===== src/rtl/mux_scan_pkg.sv =====
// Shared types and sizes for the mux select-path scan sequencer.
// Select width and input count match the downstream 8:1 gate-level select stage.
package mux_scan_pkg;

    localparam int SEL_W        = 3;
    localparam int NUM_IN       = 8;
    localparam int STEP_CNT_W   = 4;
    localparam int STEP_DIV_MAX = 16;

    typedef enum logic {
        IDLE = 1'b0,
        SCAN = 1'b1
    } state_e;

    typedef logic [SEL_W-1:0] sel_t;

    function automatic logic is_last_sel(input sel_t s);
        return s == sel_t'(NUM_IN - 1);
    endfunction

endpackage


===== src/rtl/step_timer.sv =====
// STEP_DIV-modulo step counter: tick is combinational on the last count while enabled.
// Counter self-clears on tick; clr has priority and restarts the count from 0.
module step_timer
    import mux_scan_pkg::*;
#(
    parameter int STEP_DIV = 1
) (
    input  logic clk,
    input  logic rst_n,
    input  logic en,
    input  logic clr,
    output logic tick
);

    localparam logic [STEP_CNT_W-1:0] CNT_MAX = STEP_CNT_W'(STEP_DIV - 1);

    logic [STEP_CNT_W-1:0] cnt_q;
    logic [STEP_CNT_W-1:0] cnt_d;

    assign tick = en && (cnt_q == CNT_MAX);

    always_comb begin
        cnt_d = cnt_q;
        if (clr || tick) begin
            cnt_d = '0;
        end else if (en) begin
            cnt_d = cnt_q + 1'b1;
        end
    end

    always_ff @(posedge clk or negedge rst_n) begin
        if (!rst_n) begin
            cnt_q <= '0;
        end else begin
            cnt_q <= cnt_d;
        end
    end

    step_div_legal: assert property (@(posedge clk) (STEP_DIV >= 1 && STEP_DIV <= STEP_DIV_MAX))
        else $error("step_timer: STEP_DIV must be within 1..16");

endmodule


===== src/rtl/mux_scan_seq.sv =====
// Loads a word, walks {p,q,r} through 0..7 holding each index STEP_DIV cycles, streams sampled f.
// One word per 8*STEP_DIV+1 cycles; load_ready only in IDLE, load_valid ignored while scanning.
module mux_scan_seq
    import mux_scan_pkg::*;
#(
    parameter int STEP_DIV = 1
) (
    input  logic                clk,
    input  logic                rst_n,
    input  logic                load_valid,
    input  logic [NUM_IN-1:0]   load_data,
    output logic                load_ready,
    output logic [NUM_IN-1:0]   a,
    output logic                p,
    output logic                q,
    output logic                r,
    input  logic                f,
    output logic                ser_bit,
    output logic                ser_valid,
    output logic                ser_last,
    output logic                done,
    output logic                mismatch
);

    state_e              state_q, state_d;
    sel_t                sel_q, sel_d;
    logic [NUM_IN-1:0]   a_q, a_d;
    logic                ser_bit_q, ser_bit_d;
    logic                ser_valid_q, ser_valid_d;
    logic                ser_last_q, ser_last_d;
    logic                done_q, done_d;
    logic                mismatch_q, mismatch_d;

    logic                accept;
    logic                step_tick;

    assign accept = load_valid && (state_q == IDLE);

    step_timer #(
        .STEP_DIV (STEP_DIV)
    ) u_step_timer (
        .clk   (clk),
        .rst_n (rst_n),
        .en    (state_q == SCAN),
        .clr   (accept),
        .tick  (step_tick)
    );

    always_ff @(posedge clk or negedge rst_n) begin
        if (!rst_n) begin
            state_q <= IDLE;
        end else begin
            state_q <= state_d;
        end
    end

    always_comb begin
        state_d     = state_q;
        sel_d       = sel_q;
        a_d         = a_q;
        ser_bit_d   = ser_bit_q;
        ser_valid_d = 1'b0;
        ser_last_d  = 1'b0;
        done_d      = 1'b0;
        mismatch_d  = mismatch_q;
        unique case (state_q)
            IDLE: begin
                if (load_valid) begin
                    a_d        = load_data;
                    sel_d      = '0;
                    mismatch_d = 1'b0;
                    state_d    = SCAN;
                end
            end
            SCAN: begin
                if (step_tick) begin
                    ser_bit_d   = f;
                    ser_valid_d = 1'b1;
                    // Sticky self-check: the mux must return the bit we drove at this index.
                    if (f != a_q[sel_q]) begin
                        mismatch_d = 1'b1;
                    end
                    if (is_last_sel(sel_q)) begin
                        ser_last_d = 1'b1;
                        done_d     = 1'b1;
                        sel_d      = '0;
                        state_d    = IDLE;
                    end else begin
                        sel_d = sel_q + 1'b1;
                    end
                end
            end
            default: begin
                state_d = IDLE;
            end
        endcase
    end

    always_ff @(posedge clk or negedge rst_n) begin
        if (!rst_n) begin
            sel_q       <= '0;
            a_q         <= '0;
            ser_bit_q   <= 1'b0;
            ser_valid_q <= 1'b0;
            ser_last_q  <= 1'b0;
            done_q      <= 1'b0;
            mismatch_q  <= 1'b0;
        end else begin
            sel_q       <= sel_d;
            a_q         <= a_d;
            ser_bit_q   <= ser_bit_d;
            ser_valid_q <= ser_valid_d;
            ser_last_q  <= ser_last_d;
            done_q      <= done_d;
            mismatch_q  <= mismatch_d;
        end
    end

    // sel only leaves 0 in SCAN, so driving it straight out keeps {p,q,r}=0 in IDLE.
    assign load_ready = (state_q == IDLE);
    assign a          = a_q;
    assign p          = sel_q[2];
    assign q          = sel_q[1];
    assign r          = sel_q[0];
    assign ser_bit    = ser_bit_q;
    assign ser_valid  = ser_valid_q;
    assign ser_last   = ser_last_q;
    assign done       = done_q;
    assign mismatch   = mismatch_q;

endmodule


===== config.mk =====
export PLATFORM = ihp-sg13g2
export DESIGN_NAME = mux_scan_seq
export DESIGN_NICKNAME = d
export VERILOG_FILES = /design/src/rtl/mux_scan_pkg.sv /design/src/rtl/step_timer.sv /design/src/rtl/mux_scan_seq.sv
export SDC_FILE = /design/constraint.sdc
export NUM_CORES = 1
export LEC_CHECK = 0
export BUFFER_PORTS_ARGS = -buffer_cell sg13g2_buf_2
export CORE_AREA = 24 24 87 90
export DETAILED_ROUTE_END_ITERATION = 16
export DIE_AREA = 0 0 111 114
export PLACE_DENSITY = 0.7
export SYNTH_ARGS = -nofsm -noshare
export SYNTH_HDL_FRONTEND = slang
export SYNTH_SLANG_ARGS = --single-unit

===== constraint.sdc =====
create_clock -name clk -period 1 [get_ports clk]
set_clock_uncertainty 0.2 [all_clocks]
set_input_delay 0.15 -clock clk [delete_from_list [all_inputs] [get_ports clk]]
set_output_delay 0.15 -clock clk [all_outputs]
set_load 0.03 [all_outputs]

===== ihp-sg13g2_excerpts/config.mk =====
# Excerpt of ihp-sg13g2/config.mk
# A value set with ?= is a default, which the design's own settings replace.
export DONT_USE_CELLS += \
sg13g2_lgcp_1 \
sg13g2_sighold \
sg13g2_slgcp_1 \
sg13g2_dfrbp_2
export IO_PLACER_V ?= Metal2
export IO_PLACER_H ?= Metal3
export CORE_MARGIN ?= 17.5
export PLACE_DENSITY ?= 0.65
export MIN_ROUTING_LAYER    ?= Metal2
export MAX_ROUTING_LAYER    ?= Metal5

===== ihp-sg13g2_excerpts/tech.lef =====
# Excerpt of ihp-sg13g2/lef/sg13g2_tech.lef
LAYER Metal1
  TYPE ROUTING ;
  DIRECTION HORIZONTAL ;
  PITCH 0.42 ;
  WIDTH 0.16 ;
END Metal1
LAYER Metal2
  TYPE ROUTING ;
  DIRECTION VERTICAL ;
  PITCH 0.48 ;
  WIDTH 0.20 ;
END Metal2
LAYER Metal3
  TYPE ROUTING ;
  DIRECTION HORIZONTAL ;
  PITCH 0.42 ;
  WIDTH 0.20 ;
END Metal3
LAYER Metal4
  TYPE ROUTING ;
  DIRECTION VERTICAL ;
  PITCH 0.48 ;
  WIDTH 0.20 ;
END Metal4
LAYER Metal5
  TYPE ROUTING ;
  DIRECTION HORIZONTAL ;
  PITCH 0.42 ;
  WIDTH 0.20 ;
END Metal5
# Excerpt of ihp-sg13g2/lef/sg13g2_stdcell.lef
SITE CoreSite
  CLASS CORE ;
  SIZE 0.48 BY 3.78 ;
END CoreSite

===== ihp-sg13g2_excerpts/setRC.tcl =====
# Excerpt of ihp-sg13g2/setRC.tcl
# kohm/um and pF/um, for estimates until the routed wires are extracted.
set_layer_rc -layer Metal2 -resistance 2.53519E-03 -capacitance 1.69121E-04
set_layer_rc -layer Metal3 -resistance 1.54329E-03 -capacitance 1.82832E-04
set_layer_rc -layer Metal4 -resistance 6.31424E-04 -capacitance 1.66454E-04
set_layer_rc -layer Metal5 -resistance 6.84051E-04 -capacitance 8.57431E-05
set_wire_rc -signal -resistance 2.07259E-03 -capacitance 1.73072E-04
set_wire_rc -clock -resistance 2.48603E-03 -capacitance 1.44812E-04

===== ihp-sg13g2_excerpts/cells.lib =====
/* Parts of the Liberty data used for synthesis and timing (excerpt, values as in the source). It
   holds, for a selection of cell families, the type with the most total area after synthesis of the
   first run. It also covers part of the worst setup path after synthesis of the first run. Delay
   tables are given for some arcs of that path, cut to the rows and columns near its slews and
   loads. Of an arc's conditions, only those that set its delay on the path are kept. The other
   tables are samples, cut to their first index points. Everything else is left out. */
/* ihp-sg13g2/lib/sg13g2_stdcell_typ_1p20V_25C.lib */
library (sg13g2_stdcell_typ_1p20V_25C) {
  delay_model : table_lookup;
  capacitive_load_unit (1,pf);
  leakage_power_unit : "1pW";
  time_unit : "1ns";
  voltage_unit : "1V";
  input_threshold_pct_fall : 50;
  input_threshold_pct_rise : 50;
  nom_temperature : 25;
  nom_voltage : 1.2;
  output_threshold_pct_fall : 50;
  output_threshold_pct_rise : 50;
  slew_lower_threshold_pct_fall : 20;
  slew_lower_threshold_pct_rise : 20;
  slew_upper_threshold_pct_fall : 80;
  slew_upper_threshold_pct_rise : 80;
  operating_conditions (sg13g2_stdcell_typ_1p20V_25C) {
    process : 1;
    temperature : 25;
    voltage : 1.2;
  }
  lu_table_template (TIMING_DELAY_7x7ds1) {
    variable_1 : input_net_transition;
    variable_2 : total_output_net_capacitance;
  }
  power_lut_template (passive_POWER_7x1ds1) {
    variable_1 : input_transition_time;
  }
  cell (sg13g2_dfrbpq_1) {
    area : 48.9888;
    cell_leakage_power : 510.516;
    pin (Q) {
      direction : "output";
      function : "IQ";
      timing () {
        related_pin : "CLK";
        timing_sense : non_unate;
        timing_type : rising_edge;
        cell_rise (TIMING_DELAY_7x7ds1) {
          index_1 ("0.0186, 0.0966");
          index_2 ("0.039, 0.0648");
          values ( \
            "0.264872, 0.336742", \
            "0.303134, 0.374646" \
          );
        }
      }
    }
    pin (CLK) {
      direction : "input";
      capacitance : 0.00276968;
      internal_power () {
        rise_power (passive_POWER_7x1ds1) {
          index_1 ("0.0186, 0.0966");
          values ( \
            "0.0110468, 0.0106605" \
          );
        }
      }
    }
    pin (D) {
      direction : "input";
      capacitance : 0.00141962;
    }
    pin (RESET_B) {
      direction : "input";
      capacitance : 0.00508666;
    }
    ff (IQ,IQN) {
      clear : "RESET_B'";
      clocked_on : "CLK";
      next_state : "D";
    }
  }
  cell (sg13g2_mux2_1) {
    area : 18.144;
    cell_leakage_power : 246.339;
    pin (X) {
      direction : "output";
      function : "(!S*A0)+(S*A1)";
      timing () {
        related_pin : "A1";
        timing_sense : positive_unate;
        timing_type : combinational;
        cell_fall (TIMING_DELAY_7x7ds1) {
          index_1 ("0.0186, 0.0966");
          index_2 ("0.001, 0.0234");
          values ( \
            "0.0969935, 0.171768", \
            "0.128675, 0.204437" \
          );
        }
      }
    }
    pin (A0) {
      direction : "input";
      capacitance : 0.00278055;
    }
    pin (A1) {
      direction : "input";
      capacitance : 0.00288461;
    }
    pin (S) {
      direction : "input";
      capacitance : 0.00505031;
    }
  }
  cell (sg13g2_mux4_1) {
    area : 38.1024;
    pin (X) {
      direction : "output";
      function : "(A0*(!S0*!S1))+(A1*(S0*!S1))+(A2*(!S0*S1))+(A3*(S0*S1))";
      timing () {
        related_pin : "S0";
        timing_sense : negative_unate;
        timing_type : combinational;
        when : "(A2 * !A3 * S1)";
        cell_fall (TIMING_DELAY_7x7ds1) {
          index_1 ("0.174, 0.3294");
          index_2 ("0.001, 0.0234");
          values ( \
            "0.259685, 0.3404", \
            "0.296848, 0.377372" \
          );
        }
      }
    }
    pin (A0) {
      direction : "input";
      capacitance : 0.0027824;
    }
    pin (A1) {
      direction : "input";
      capacitance : 0.00275974;
    }
    pin (A2) {
      direction : "input";
      capacitance : 0.00278105;
    }
    pin (A3) {
      direction : "input";
      capacitance : 0.00284281;
    }
    pin (S0) {
      direction : "input";
      capacitance : 0.00824878;
    }
    pin (S1) {
      direction : "input";
      capacitance : 0.00501805;
    }
  }
  cell (sg13g2_nor2_1) {
    area : 7.2576;
    cell_leakage_power : 82.9235;
    pin (Y) {
      direction : "output";
      function : "!(A+B)";
    }
    pin (A) {
      direction : "input";
      capacitance : 0.00304068;
    }
    pin (B) {
      direction : "input";
      capacitance : 0.00291906;
    }
  }
  cell (sg13g2_o21ai_1) {
    area : 9.072;
    pin (Y) {
      direction : "output";
      function : "!((A1+A2)*B1)";
      timing () {
        related_pin : "A2";
        timing_sense : negative_unate;
        timing_type : combinational;
        cell_rise (TIMING_DELAY_7x7ds1) {
          index_1 ("0.0186, 0.0966");
          index_2 ("0.001, 0.0234");
          values ( \
            "0.0584838, 0.216364", \
            "0.0878974, 0.251992" \
          );
        }
      }
    }
    pin (A1) {
      direction : "input";
      capacitance : 0.00337155;
    }
    pin (A2) {
      direction : "input";
      capacitance : 0.0033406;
    }
    pin (B1) {
      direction : "input";
      capacitance : 0.00320963;
    }
  }
  cell (sg13g2_xnor2_1) {
    area : 14.5152;
    cell_leakage_power : 194.767;
    pin (Y) {
      direction : "output";
      function : "!(A^B)";
      timing () {
        related_pin : "B";
        timing_sense : positive_unate;
        timing_type : combinational;
        when : "A";
        cell_fall (TIMING_DELAY_7x7ds1) {
          index_1 ("0.0186, 0.0966");
          index_2 ("0.001, 0.0234");
          values ( \
            "0.0719399, 0.16319", \
            "0.103958, 0.197621" \
          );
        }
      }
    }
    pin (A) {
      direction : "input";
      capacitance : 0.00562179;
    }
    pin (B) {
      direction : "input";
      capacitance : 0.00508831;
    }
  }
}

* Yosys cells after proc, flatten, opt, wreduce, memory -nomap -nowiden *
Index checks and enable logic that the tools add are counted.

storage, ports and cells
  logic and storage cells = 47
  input port bits = 12
  register bits after elaboration = 20

cells by class
  eq/ne operators = 5
  mux-type cells = 21
  bitwise operators = 1
  magnitude comparators = 1
  $add $sub $neg = 2
  reduce and logical (&&, ||, !) cells = 9

operators with widths
  cell                                                                          number
  1-bit two-way mux                                                             12
  3-bit two-way mux                                                             3
  4-bit two-way mux                                                             2
  3-bit one-hot mux with 2 select lines                                         1
  2-bit AND reduction                                                           3
  4-bit by 1-bit adder with 4-bit output, second input constant                 1
  4-bit zero test                                                               1
  3-bit by 4-bit less-than comparator with 1-bit output, second input constant  1
  2-bit by 1-bit inequality test with 1-bit output, second input constant       2
  1-bit one-hot mux with 2 select lines                                         2
  3-bit by 1-bit adder with 3-bit output, second input constant                 1
  1-bit binary-select mux with 3-bit select                                     1
  3-bit equality test, second input constant                                    1
  3-bit AND reduction                                                           1
  1-bit logical AND                                                             2
  2-bit inequality test, second input constant                                  1
  2-bit nonzero test                                                            1
  1-bit logical OR                                                              1
  1-bit inequality test                                                         1
  1-bit inverter                                                                1

* Longest topological paths before layout *
Gate-level depths: netlist of the first run.

  word-level depth = 6
  depth in mapped cells = 5
  mapped depth without buffers = 5

* Hierarchy *
Synthesis of the first run repeated with hierarchy kept, for this count alone.

second synthesis, totals
  cell total of the unflattened synthesis = 68
  area, all modules = 1583.9 um^2

by module, submodules not included
  module        cells an instance  area each (um^2)  times used  sequential area each (um^2)
  mux_scan_seq  49                 1239.2            1           783.8
  step_timer    19                 344.7             1           196.0

* Worst setup path before layout of the first run *
OpenSTA, ideal clock, no wires.

  kind = register -> register
  from = reg sel_q[2]
  to = reg mismatch_q (netlist: mismatch)
  path slack = -212 ps
  period minus slack after synthesis = 1212 ps
  library setup time = 129 ps
  arrival time = 883 ps
  cell stages (with the launch flop) = 5
  cell sequence = dfrbpq_1 -> mux4_1 -> mux2_1 -> xnor2_1 -> o21ai_1

between the ends
  longest elaborated chain between the ends = 5

RTL lines
  item                                                        line                 source
  from (decl)                                                 mux_scan_seq.sv:26   sel_t sel_q, sel_d;
  from (signal assigned)                                      mux_scan_seq.sv:109  sel_q <= sel_d;
  1-bit binary-select mux with 3-bit select                   mux_scan_seq.sv:80   if (f != a_q[sel_q]) begin
  1-bit two-way mux (implied by the code)                     mux_scan_seq.sv:80
  1-bit inequality test                                       mux_scan_seq.sv:80
  2-bit by 1-bit inequality test with 1-bit output (no line)  --
  3-bit AND reduction (no line)                               --
  to (signal assigned)                                        mux_scan_seq.sv:115  mismatch_q <= mismatch_d;
  to (decl)                                                   mux_scan_seq.sv:32   logic mismatch_q, mismatch_d;

Every way passes these cells. The select of a mux whose other input is x is not followed.
A chain may end at the register's enable or synchronous reset.

* Worst setup path in the final report of the first run *
Same ends and word-level chain as after synthesis.

* Cells and area after synthesis of the first run, for the excerpt's cell types *
instances and area
  cell type                      number  area of all instances (um^2)
  dfrbpq_1                       20      979.8
  mux2_1                         9       163.3
  mux4_1                         2       76.2
  nor2_1                         6       43.5
  xnor2_1                        3       43.5
  o21ai_1                        3       27.2
  types not in the excerpt (15)  29      290.2
  total                          72      1623.8

* Cell delays on the worst setup path before layout of the first run *
OpenSTA, ideal clock, no wires.

start of the path
  kind = register -> register
  launch clock arrival = 0.0000 ns

arc by arc
  cell type  pins    transitions  input transition (ns)  output load (pF)  arc delay (ns)
  dfrbpq_1   CLK->Q  rise->rise   0.0000                 0.0610            0.3172
  mux4_1     S0->X   rise->fall   0.2540                 0.0028            0.2854
  mux2_1     A1->X   fall->fall   0.0420                 0.0051            0.1201
  xnor2_1    B->Y    fall->fall   0.0415                 0.0032            0.0902
  o21ai_1    A2->Y   fall->rise   0.0410                 0.0014            0.0698

at the end point
  arrival time = 0.8828 ns
  data required time = 0.6711 ns
  path slack = -0.2117 ns

==> results.md, run 1 <==
- Slowest stage delay, CP: 0.24 ns
- WL final: 3.44 mm
- Ranking of synthesized cells by area: dfrbpq_1 60%, mux2_1 10%, mux4_1 4.7%
- Top_reg_cell synth: dfrbpq_1
- Clock Power Share: 0.087
- Min cycle time layout: 1.09 ns
- Req. time, crit path: 0.87 ns
- Post-DP HPWL: about 2.7 mm
- Routed wire length on Metal4: 87 um
- Net Switching: 0.00101 W
- Wire length on Metal2: 1.91 mm
- Mapped Cells: 72
- Residual DRC count: 0
- Global-route wire length before repair: 5.52 mm
- RSZ-0062 raised after global routing: true
- Routed WL per cell: 23.9 um
- Critical Path, Cell by Cell: mux4_1 > mux2_1 > xnor2_1 > o21ai_1
- Final setup violation count: 7
- Arrival time at the worst endpoint: 0.96 ns
- Setup crit start kind: flip-flop
- Via count: 753
- Initial antenna violation count: 0
- Seq cells post-synth: 20
- Post-Syn Nets: between 80 and 90
- Syn Area/Cell: 22.6 sq um
- Share of total power in combinational logic: 0.419
- Slowest cell on crit path: dfrbpq_2
- Area Overhead vs Synth: 51.4%
- Pins over their fanout limit: 0
- Initial Utilization: 0.427
- CTS tree: done
- Status: complete, but fails checks
- Max-slew headroom: 0.939
- Post-Place Setup Slack: -0.0670 ns
- VDD IR max: 10.3 mV
- Die Span X: 111 um
- Int Pwr: ~0.0025 W
- Netlist cell types: 21
- IO Port Bufs: 28
- Warnings from Yosys: 1
- Tapcells: 0
- ANT nets after route: 0
- Final Hold Viols: 0
- Clk sinks: 20
- Metal3 wire len: around 1.4 mm
- TritonCTS Buffers: 5
- Most frequent cell after synthesis: dfrbpq_1
- Tcrit/Tclk final: 1.09
- Seq/Total Area, Yosys: 0.603
- Ant. Diodes: 0
- Core Region: 3800 sq um
- CP delay by family, top: multiplexers
- F_max: 917 MHz
- GRT overflow: 0
- Largest net degree at the start of global routing: 9
- Setup slack after layout: -0.0903 ns
- Die Ht: ~110 um
- Most frequent cells after synthesis: 20 x dfrbpq_1, 9 x mux2_1, 6 x nor2_1
- Share of cells above drive strength 1: 0.403
- Clock Tree Root: buf_2
- Hold Path Class: input port to flip-flop
- Num rows: 16
- PwrDens: 1420 nW/um^2
- Tot GR Track Use: 0.0417
- DRT iter0 DRCs: 26
- Number of buffers and inverters on the critical path: 0
- Die area: 12700 sq um
- Post-synth top area cell: dfrbpq_1
- Sw Ratio: 0.289
- Share of the synthesized area in the top cell type: 0.603
- Failing checks: setup timing
- Tot Pwr: 0.00350 W
- CTS max path bufs: 2
- Worst-path clk slew: 0.06 ns
- Final max-slew violation count: 0
- RD Place Congestion: 0.515
- Sequential share of power: 0.494
- Ports: 29
- Clock latency at the later pin of the worst-skew pair: 0.20 ns
- CP max FO: 3
- Synthesized area: approximately 1600 sq um
- NumNets Final: 155
- Vias/cell: 5.23
- Vias in the first global route: 861
- Max-Cap Viols: 0
- Leak Pwr: 107 nW
- Critical Path Sink Type: flip-flop
- Tightest Pin Transition: 0.152 ns
- Setup CP Type: flip-flop to flip-flop
- Router iterations before antenna repair: 4
- H-tree levels: 2
## flip-flops by register name (all words and copies together), names as in the netlist
name,cells
a,8
u_step_timer.cnt_q,4
sel_q,3
done,1
mismatch,1
ser_bit,1
ser_valid,1
state_q,1
## layer usage
metal | vias up | global-route usage | share of wire
Metal1 | 409 | - | -
Metal2 | 330 | 0.109 | 0.56
Metal3 | 14 | 0.0639 | 0.42
Metal4 | 0 | 0 | 0.025
Metal5 | - | 0 | 0
## cell families (layout without fill, tap and decap cells)
logic type / count (synthesis) / after routing / synth area share
compound gates: 8 / 8 / 0.0513
xor+xnor: 5 / 5 / 0.0447
mux: 12 / 12 / 0.160
buf+inv: 8 / 80 / 0.0324
flops: 20 / 20 / 0.603
simple gates: 19 / 19 / 0.108
## power groups by stage
| stage | clock [W] | combinational [W] | sequential (W) |
|---|---|---|---|
| after floorplan | 0 | 0.000489 | 0.00199 |
| after global placement | 0 | 0.00124 | 0.00171 |
| after detailed placement | 0 | 0.00127 | 0.00173 |
| after CTS | 0.000315 | 0.00134 | 0.00171 |
| after global routing | 0.000350 | 0.00160 | 0.00176 |
| final | 0.000303 | 0.00147 | 0.00173 |
## worst register-to-register path, stage delays in order (launching register included)
cell and delay, ns:
dfrbpq_2 0.24, mux4_1 0.24, mux2_1 0.12, xnor2_1 0.09, o21ai_1 0.07
## area by class of cell
class	count	area [sq um]
flip-flops and latches	20	994
fillers	180	1340
clock buffers	8	67.1
multi-input cells	44	599
repair buffers	66	760
inverters	6	38.1
## path summary, 6_finish.rpt
path,from,to,slack [ns],cells past startpoint
min,load_valid,sel_q[1]$_DFFE_PN0P_,0.04,3
max reg2reg,sel_q[2]$_DFFE_PN0P_,mismatch$_DFFE_PN0P_,-0.09,4
max,sel_q[2]$_DFFE_PN0P_,mismatch$_DFFE_PN0P_,-0.09,4
min in group asynchronous,rst_n,u_step_timer.cnt_q[2]$_DFFE_PN0P_,0.33,2
min reg2reg,mismatch$_DFFE_PN0P_,mismatch$_DFFE_PN0P_,0.09,2
max in group asynchronous,rst_n,a[2]$_DFFE_PN0P_,0.06,3
## stage by stage
step	area (sq um)	hold slack [ns]	utilization	TNS (ns)	cells
detailed placement	2070	0.0808	0.545	-0.201	123
global placement	2070	0.0770	0.545	-0.0775	123
floorplan	1630	0.0470	-	-0.111	72
CTS	2340	0.0291	0.614	-0.338	141
global route	2460	0.0391	0.646	-0.842	144
finish	2460	0.0357	0.646	-0.273	144
## what timing repair did
| action | CTS | global route |
|---|---|---|
| gates cloned | 0 | 0 |
| pin swaps | 6 | 1 |
| setup buffers | 0 | 3 |
| endpoints found under the setup margin | 10 | 25 |
| gates resized for setup | 7 | 18 |
| endpoints found under the hold margin | 14 | 0 |
| hold buffers | 10 | 0 |
## cells in the final DEF (no fill, tap or decap), drive strengths merged
| cell | n |
|---|---|
| buf | 64 |
| nand3 | 4 |
| dlygate4sd3 | 10 |
| nor2b | 1 |
| nor4 | 1 |
| mux2 | 10 |
| xor2 | 2 |
| nor2 | 6 |
| inv | 6 |
| dfrbpq | 20 |
| mux4 | 2 |
| xnor2 | 3 |
| a21oi | 2 |
| and2 | 1 |
| o21ai | 3 |
| nor3 | 1 |
| nand2 | 5 |
| a22oi | 3 |
Power figures use the tool's default switching activity.
==> inputs of run 2 (changes only) <==
--- a/config.mk
+++ b/config.mk
@@ -5,11 +5,12 @@
 export SDC_FILE = /design/constraint.sdc
 export NUM_CORES = 1
 export LEC_CHECK = 0
+export ABC_AREA = 1
 export BUFFER_PORTS_ARGS = -buffer_cell sg13g2_buf_2
 export CORE_AREA = 24 24 87 90
 export DETAILED_ROUTE_END_ITERATION = 16
 export DIE_AREA = 0 0 111 114
-export PLACE_DENSITY = 0.7
+export PLACE_DENSITY = 0.73
 export SYNTH_ARGS = -nofsm -noshare
 export SYNTH_HDL_FRONTEND = slang
 export SYNTH_SLANG_ARGS = --single-unit
==> run 2 against run 1 <==
Critical path depth rose by 5. Synthesized cell count rose by 53%. Via count grew 24%. The run ends with hold timing, setup timing unresolved. Global-route usage grew 0.21 points. Power shrank 5.2%. Utilization increased by 2.8 points. Sequential power shrank 3%. Die area did not move. Sequential cell count unchanged. Routed wire length is 12% higher. Non-clock buffer count increased by 3. Hold slack worse by 0.038 ns.
==> results.md, run 2 <==
- Multi-input logic area: 617 sq um (was 599 sq um)
- Hold Path Class: input port to flip-flop (unchanged)
- CTS max path bufs: 2 (unchanged)
- Routed wire length on Metal4: 54 um (was 87 um)
- CP max FO: 6 (was 3)
- Req. time, crit path: 0.89 ns (was 0.87 ns)
- Max reg flops: 8 (unchanged)
- Commonest non-fill, non-tap cells in the layout: 35 x buf_2, 25 x buf_1, 16 x inv_1 (was 31 x buf_2, 22 x buf_1, 12 x dfrbpq_1)
- Final max-slew violation count: 0 (unchanged)
- Max-slew headroom: 0.952 (was 0.939)
- Share of cells above drive strength 1: 0.380 (was 0.403)
- Metal3 wire len: 1.72 mm (was 1.44 mm)
- TritonCTS Buffers: 5 (unchanged)
- Setup CP Type: flip-flop to flip-flop (unchanged)
- Net Switching: 0.00104 W (was 0.00101 W)
- Share of the synthesized area in the top cell type: 0.570 (was 0.603)
- Pins over their fanout limit: 0 (unchanged)
- Clk sinks: 20 (unchanged)
- H-tree levels: 2 (unchanged)
- Tapcells: 0 (unchanged)
- Post-DP HPWL: 2.92 mm (was 2.69 mm)
- ANT nets after route: 0 (unchanged)
- Wire length on Metal2: 2.08 mm (was 1.91 mm)
- Post-Syn Nets: 122 (was 84)
- Critical Path Sink Type: flip-flop (unchanged)
- Int Pwr: 0.00227 W (was 0.00249 W)
- Residual DRC count: 0 (unchanged)
- IO Port Bufs: 28 (unchanged)
- Area Overhead vs Synth: 49.2% (was 51.4%)
- Ports: 29 (unchanged)
- VDD IR max: 11.1 mV (was 10.3 mV)
- Setup slack after layout: -0.0853 ns (was -0.0903 ns)
- Max-Cap Viols: 0 (unchanged)
- RSZ-0062 raised after global routing: true (unchanged)
- Synthesized area: 1720 sq um (was 1620 sq um)
- Seq cells post-synth: 20 (unchanged)
- Arrival time at the worst endpoint: 0.97 ns (was 0.96 ns)
- Die Span X: 111 um (unchanged)
- Post-CTS Hold Buffers: 9 (was 10)
- Clock Tree Root: buf_2 (unchanged)
- Global-route wire length before repair: 6.02 mm (was 5.52 mm)
- DRT iter0 DRCs: 35 (was 26)
- Status: complete, but fails checks (unchanged)
- GRT overflow: 0 (unchanged)
- Sequential share of power: 0.507 (was 0.494)
- F_max: 921 MHz (was 917 MHz)
- Most frequent cells after synthesis: 20 x dfrbpq_1, 16 x a21oi_1, 16 x inv_1 (was 20 x dfrbpq_1, 9 x mux2_1, 6 x nor2_1)
- Routed WL per cell: 21.0 um (was 23.9 um)
- PwrDens: 1290 nW/um^2 (was 1420 nW/um^2)
- Reg2Reg Setup Slack: -0.09 ns (about the same)
- Worst-path clk slew: 0.06 ns (about the same)
- Final Hold Viols: 1 (was 0)
- Most frequent cell after synthesis: dfrbpq_1 (unchanged)
- Tightest Pin Transition: 0.120 ns (was 0.152 ns)
- NumNets Final: 195 (was 155)
- Commonest non-fill, non-tap cell in the layout: buf_2 (unchanged)
- Seq/Total Area, Yosys: 0.570 (was 0.603)
- Via count: 930 (was 753)
- Largest net degree at the start of global routing: 9 (unchanged)
- Setup crit start kind: flip-flop (unchanged)
- Num rows: 16 (unchanged)
- Initial Utilization: 0.452 (was 0.427)
- Mapped Cells: 110 (was 72)
- Ranking of synthesized cells by area: dfrbpq_1 57%, a21oi_1 8.4%, nand2_1 6.3% (was dfrbpq_1 60%, mux2_1 10%, mux4_1 4.7%)
- Leak Pwr: 95.0 nW (was 107 nW)
- Vias/cell: 5.05 (was 5.23)
- Core Region: 3800 sq um (unchanged)
- Vias in the first global route: 991 (was 861)
- Initial antenna violation count: 0 (unchanged)
- Final setup violation count: 9 (was 7)
- Router iterations before antenna repair: 4 (unchanged)
- Die area: 12700 sq um (unchanged)
- CTS tree: done (unchanged)
- Top_reg_cell synth: dfrbpq_1 (unchanged)
- FF+latch area: 1000 sq um (was 994 sq um)
- Post-synth top area cell: dfrbpq_1 (unchanged)
- Min cycle time layout: 1.09 ns (about the same)
- Share of total power in combinational logic: 0.399 (was 0.419)
- Failing checks: hold timing, setup timing (was setup timing)
- Ant. Diodes: 0 (unchanged)
- Die Ht: 114 um (unchanged)
- Clock Power Share: 0.094 (was 0.087)
- Netlist cell types: 19 (was 21)
- Hold slack final: -0.00254 ns (was 0.0357 ns)
- Tcrit/Tclk final: 1.09 (about the same)
- Syn Area/Cell: 15.6 sq um (was 22.6 sq um)
- Sum Neg Setup Slack: -0.509 ns (was -0.273 ns)
- Final Util: 0.674 (was 0.646)
- Clock latency at the later pin of the worst-skew pair: 0.20 ns (about the same)
- WL final: 3.86 mm (was 3.44 mm)
- RD Place Congestion: 0.527 (was 0.515)
- Sw Ratio: 0.314 (was 0.289)
- Tot GR Track Use: 0.0438 (was 0.0417)
- Fill cells: 205 (was 180)
- Warnings from Yosys: 1 (unchanged)
[run 2: cell types whose count changed in the layout (fill, tap and decap cells not counted), moves of 6 or more]
| cell | change |
|---|---|
| a21oi_1 | +14 |
| inv_1 | +11 |
| nand2_1 | +10 |
| mux2_1 | -8 |
| nor2_1 | +6 |
| nor2_2 | +6 |
[run 2: worst paths after layout]
| check | end | cells after the start | startpoint |
|---|---|---|---|
| min in group asynchronous | a[1]$_DFFE_PN0P_ | 2 | rst_n |
| hold reg to reg | u_step_timer.cnt_q[3]$_DFFE_PN0P_ | 1 | u_step_timer.cnt_q[3]$_DFFE_PN0P_ |
| setup / recovery | u_step_timer.cnt_q[3]$_DFFE_PN0P_ | 9 | state_q$_DFF_PN0_ |
| max in group asynchronous | done$_DFF_PN0_ | 3 | rst_n |
| setup reg to reg | u_step_timer.cnt_q[3]$_DFFE_PN0P_ | 9 | state_q$_DFF_PN0_ |
| hold / removal | u_step_timer.cnt_q[2]$_DFFE_PN0P_ | 4 | load_valid |
[run 2: area by class of cell]
cell class / count / share of cell area
multi-input cells: 68 / 0.241
repair buffers: 69 / 0.297
flip-flops and latches: 20 / 0.391
inverters: 19 / 0.0453
clock buffers: 8 / 0.0262
[run 2: cells by family (layout without fill, tap and decap cells)]
| kind of cell | count (synthesis) | after routing | share of synthesized area |
|---|---|---|---|
| mux | 1 | 1 | 0.0106 |
| simple gates | 47 | 47 | 0.224 |
| buf+inv | 22 | 96 | 0.0845 |
| compound gates | 20 | 20 | 0.111 |
| flops | 20 | 20 | 0.570 |
[run 2: through the flow]
| step | hold slack, ns | instance area [sq um] | total power, W | instances | setup WS [ns] |
|---|---|---|---|---|---|
| CTS | 0.00808 | 2440 | 0.00319 | 181 | -0.0747 |
| global placement | 0.0848 | 2180 | 0.00277 | 159 | -0.0612 |
| floorplan | 0.0470 | 1740 | 0.00234 | 110 | -0.0359 |
| global route | -0.00656 | 2560 | 0.00351 | 184 | -0.173 |
| detailed placement | 0.0866 | 2180 | 0.00282 | 159 | -0.0851 |
| finish | -0.00254 | 2560 | 0.00332 | 184 | -0.0853 |
[run 2: power by group through the flow]
stage          combinational [W]  sequential, W  clock, W
3_3_place_gp             0.00110        0.00167         0
6_report                 0.00132        0.00168  0.000311
3_5_place_dp             0.00113        0.00169         0
2_1_floorplan           0.000446        0.00189         0
5_1_grt                  0.00145        0.00171  0.000352
4_1_cts                  0.00119        0.00168  0.000321
[run 2: layer usage]
layer / global-route usage / part of all wire
Metal2: 0.108 / 0.54
Metal3: 0.0719 / 0.45
Metal4: 0 / 0.014
Metal5: 0 / 0
[run 2: timing repair]
item                                    in CTS  in global routing
setup buffers                                5                  4
endpoints found under the setup margin      14                 19
endpoints found under the hold margin        9                  2
gates resized for setup                      3                 17
pin swaps                                    2                  3
[run 2: worst max-delay path, stage by stage, from the launching register on]
cell and delay, ns:
dfrbpq_2 0.21, inv_4 0.03, nor2_2 0.04, nand3_1 0.09, buf_4 0.12, inv_4 0.03, nor2_2 0.03, buf_1 0.08
a21oi_2 0.08, a21oi_1 0.07
==> inputs of run 3 (changes only) <==
--- a/config.mk
+++ b/config.mk
@@ -13,4 +13,5 @@
 export PLACE_DENSITY = 0.73
 export SYNTH_ARGS = -nofsm -noshare
 export SYNTH_HDL_FRONTEND = slang
+export SYNTH_HIERARCHICAL = 1
 export SYNTH_SLANG_ARGS = --single-unit
==> run 3 against run 2 <==
Sequential cell count unchanged. The run ends with setup timing unresolved. Critical path depth decreased by 3. Largest cell class unchanged. Critical endpoint is now sel_q[2]$_DFFE_PN0P_. Clock power decreased by 2%.
==> results.md, run 3 <==
- Multi-input logic area: 680 sq um (was 617 sq um)
- Setup CP Type: flip-flop to flip-flop (unchanged)
- Sw Ratio: 0.328 (was 0.314)
- Share of the synthesized area in the top cell type: 0.560 (was 0.570)
- Reg2reg start: u_step_timer/cnt_q[0]$_DFFE_PN0P_ (was state_q$_DFF_PN0_)
- Ranking of synthesized cells by area: dfrbpq_1 56%, nand2_1 7.1%, a21oi_1 5.2% (was dfrbpq_1 57%, a21oi_1 8.4%, nand2_1 6.3%)
- FF+latch area: 991 sq um (was 1000 sq um)
- TritonCTS Buffers: 5 (unchanged)
- Largest net degree at the start of global routing: 9 (unchanged)
- VDD IR max: 5.56 mV (was 11.1 mV)
- Top Layer Used: Metal4 (unchanged)
- RSZ-0062 raised after global routing: true (unchanged)
- Via count: 903 (was 930)
- Commonest non-fill, non-tap cell in the layout: buf_2 (unchanged)
- H-tree levels: 2 (unchanged)
- Pins over their fanout limit: 0 (unchanged)
- Dpl cells: 151 (was 159)
- Final setup violation count: 7 (was 9)
- ANT nets after route: 0 (unchanged)
- Most frequent cell after synthesis: dfrbpq_1 (unchanged)
- Final instance area: 2480 sq um (was 2560 sq um)
- Post-Syn Nets: 121 (was 122)
- Syn Area/Cell: 16.0 sq um (was 15.6 sq um)
- Max reg flops: 8 (unchanged)
- F_max: 926 MHz (was 921 MHz)
- Tot Pwr: 0.00336 W (was 0.00332 W)
- Top_reg_cell synth: dfrbpq_1 (unchanged)
- Status: complete, but fails checks (unchanged)
- Tcrit/Tclk final: 1.08 (was 1.09)
- Clock Tree Root: buf_2 (unchanged)
- Vias in the first global route: 959 (was 991)
- Reg-to-Reg End: sel_q[2]$_DFFE_PN0P_ (was u_step_timer.cnt_q[3]$_DFFE_PN0P_)
- PwrDens: 1360 nW/um^2 (was 1290 nW/um^2)
- Clk sinks: 20 (unchanged)
- Leak Pwr: 98.3 nW (was 95.0 nW)
- Worst-path clk slew: 0.06 ns (about the same)
- Clock latency at the later pin of the worst-skew pair: 0.20 ns (about the same)
- Die area: 12700 sq um (unchanged)
- GRT overflow: 0 (unchanged)
- CTS max path bufs: 2 (unchanged)
- Final max-slew violation count: 0 (unchanged)
- DRT iter0 DRCs: 84 (was 35)
- Die Ht: 114 um (unchanged)
- Ant. Diodes: 0 (unchanged)
- Synthesized area: 1750 sq um (was 1720 sq um)
- Most frequent cells after synthesis: 20 x dfrbpq_1, 17 x nand2_1, 16 x inv_1 (was 20 x dfrbpq_1, 16 x a21oi_1, 16 x inv_1)
- Commonest non-fill, non-tap cells in the layout: 35 x buf_2, 20 x buf_1, 16 x nand2_1 (was 35 x buf_2, 25 x buf_1, 16 x inv_1)
- Fill cells: 205 (unchanged)
- Sequential share of power: 0.511 (was 0.507)
- Post-DP HPWL: 2.77 mm (was 2.92 mm)
- Initial antenna violation count: 0 (unchanged)
- Router iterations before antenna repair: 4 (unchanged)
- Final Util: 0.652 (was 0.674)
- Residual DRC count: 0 (unchanged)
- Arrival time at the worst endpoint: 0.96 ns (was 0.97 ns)
- Metal3 wire len: 1.55 mm (was 1.72 mm)
- Seq cells post-synth: 20 (unchanged)
- Initial Utilization: 0.460 (was 0.452)
- Hold Path Class: input port to flip-flop (unchanged)
- Die Span X: 111 um (unchanged)
- Num rows: 16 (unchanged)
- Critical Path Sink Type: flip-flop (unchanged)
- Reg2Reg Setup Slack: -0.08 ns (was -0.09 ns)
- Share of cells above drive strength 1: 0.369 (was 0.380)
- Max-slew headroom: 0.934 (was 0.952)
- Routed wire length on Metal4: 116 um (was 54 um)
- Seq/Total Area, Yosys: 0.560 (was 0.570)
- CTS tree: done (unchanged)
- Share of total power in combinational logic: 0.399 (about the same)
- Post-synth top area cell: dfrbpq_1 (unchanged)
- Setup crit start kind: flip-flop (unchanged)
- Wire length on Metal2: 2.09 mm (was 2.08 mm)
- CP max FO: 4 (was 6)
- Vias/cell: 5.13 (was 5.05)
- Net Switching: 0.00110 W (was 0.00104 W)
- IO Port Bufs: 28 (unchanged)
- Mapped Cells: 109 (was 110)
- Core Region: 3800 sq um (unchanged)
- Min-Delay Path Depth: 4 (unchanged)
- Warnings from Yosys: 4 (was 1)
- Setup slack after layout: -0.0802 ns (was -0.0853 ns)
- Tightest Pin Transition: 0.165 ns (was 0.120 ns)
- Routed WL per cell: 21.4 um (was 21.0 um)
- RD Place Congestion: 0.505 (was 0.527)
- WL final: 3.76 mm (was 3.86 mm)
- Layout Cells excl Fill: 176 (was 184)
- Final Hold Viols: 0 (was 1)
- Netlist cell types: 21 (was 19)
- Max-Cap Viols: 0 (unchanged)
- Tapcells: 0 (unchanged)
- Placement Cell Area: 2110 sq um (was 2180 sq um)
- Global-route wire length before repair: 6.00 mm (was 6.02 mm)
- Tot GR Track Use: 0.0453 (was 0.0438)
- Area Overhead vs Synth: 41.7% (was 49.2%)
- FF-to-FF path depth: 6 (was 9)
- Clock Power Share: 0.091 (was 0.094)
- Post-Place Setup Slack: -0.0282 ns (was -0.0851 ns)
- Req. time, crit path: 0.88 ns (was 0.89 ns)
- HP Start: load_valid (unchanged)
- Int Pwr: 0.00226 W (was 0.00227 W)
- NumNets Final: 187 (was 195)
- Failing checks: setup timing (was hold timing, setup timing)
- Min cycle time layout: 1.08 ns (was 1.09 ns)
- Ports: 29 (unchanged)
- Hold EP: a[3]$_DFFE_PN0P_ (was u_step_timer.cnt_q[2]$_DFFE_PN0P_)
run 3: routing by layer:
layer / up-vias / global-route usage
Metal1: 492 / -
Metal2: 393 / 0.120
Metal5: - / 0
Metal4: 0 / 0
Metal3: 18 / 0.0682
run 3: worst max path at each step:
stage / from / endpoint / slack, ns
global placement: u_step_timer/cnt_q[2]$_DFFE_PN0P_ / mismatch$_DFFE_PN0P_ / 0.004
floorplan: state_q$_DFF_PN0_ / u_step_timer/cnt_q[3]$_DFFE_PN0P_ / -0.06
CTS: u_step_timer/cnt_q[0]$_DFFE_PN0P_ / sel_q[1]$_DFFE_PN0P_ / -0.04
finish: u_step_timer/cnt_q[0]$_DFFE_PN0P_ / sel_q[2]$_DFFE_PN0P_ / -0.08
detailed placement: u_step_timer/cnt_q[2]$_DFFE_PN0P_ / sel_q[1]$_DFFE_PN0P_ / -0.03
global route: u_step_timer/cnt_q[0]$_DFFE_PN0P_ / state_q$_DFF_PN0_ / -0.14
run 3: cells by family after synthesis:
| group | after synthesis | share of synthesized area |
|---|---|---|
| AND/OR/NAND/NOR | 56 | 0.285 |
| XOR/XNOR | 1 | 0.00830 |
| multiplexers | 1 | 0.0104 |
| AO/OA/AOI/OAI | 12 | 0.0674 |
| flip-flops | 20 | 0.560 |
| buffers and inverters | 19 | 0.0685 |
run 3: cell type report:
cell class                      count  share of cell area
Inverter                           17              0.0417
Timing Repair Buffer               61               0.257
Clock buffer                        8              0.0271
Multi-Input combinational cell     70               0.275
Sequential cell                    20               0.400
run 3: timing repair:
| action | in CTS | in global routing |
|---|---|---|
| pin swaps | 4 | 2 |
| setup endpoints to repair | 6 | 18 |
| setup buffers | 2 | 4 |
| gates resized for setup | 4 | 9 |
| endpoints found under the hold margin | 16 | 0 |
| hold buffers | 11 | 0 |
run 3: through the flow:
stage          hold WS [ns]  TNS [ns]
2_1_floorplan        0.0470    -0.110
3_3_place_gp         0.0916         0
3_5_place_dp          0.100   -0.0453
4_1_cts            -0.00471    -0.119
5_1_grt              0.0275    -0.762
6_report             0.0416    -0.341
run 3: power groups by stage:
| stage | registers, W | clock network [W] | logic (W) |
|---|---|---|---|
| 2_1_floorplan | 0.00195 | 0 | 0.000538 |
| 3_3_place_gp | 0.00171 | 0 | 0.00120 |
| 3_5_place_dp | 0.00172 | 0 | 0.00122 |
| 4_1_cts | 0.00170 | 0.000313 | 0.00129 |
| 5_1_grt | 0.00174 | 0.000353 | 0.00149 |
| 6_report | 0.00172 | 0.000306 | 0.00134 |
run 3: critical path, stage by stage, from the launching register on:
cell	delay (ns)
dfrbpq_2	0.20
nor2_2	0.06
nor2b_2	0.13
nand2_2	0.07
buf_4	0.10
nor3_2	0.14
nor3_2	0.07
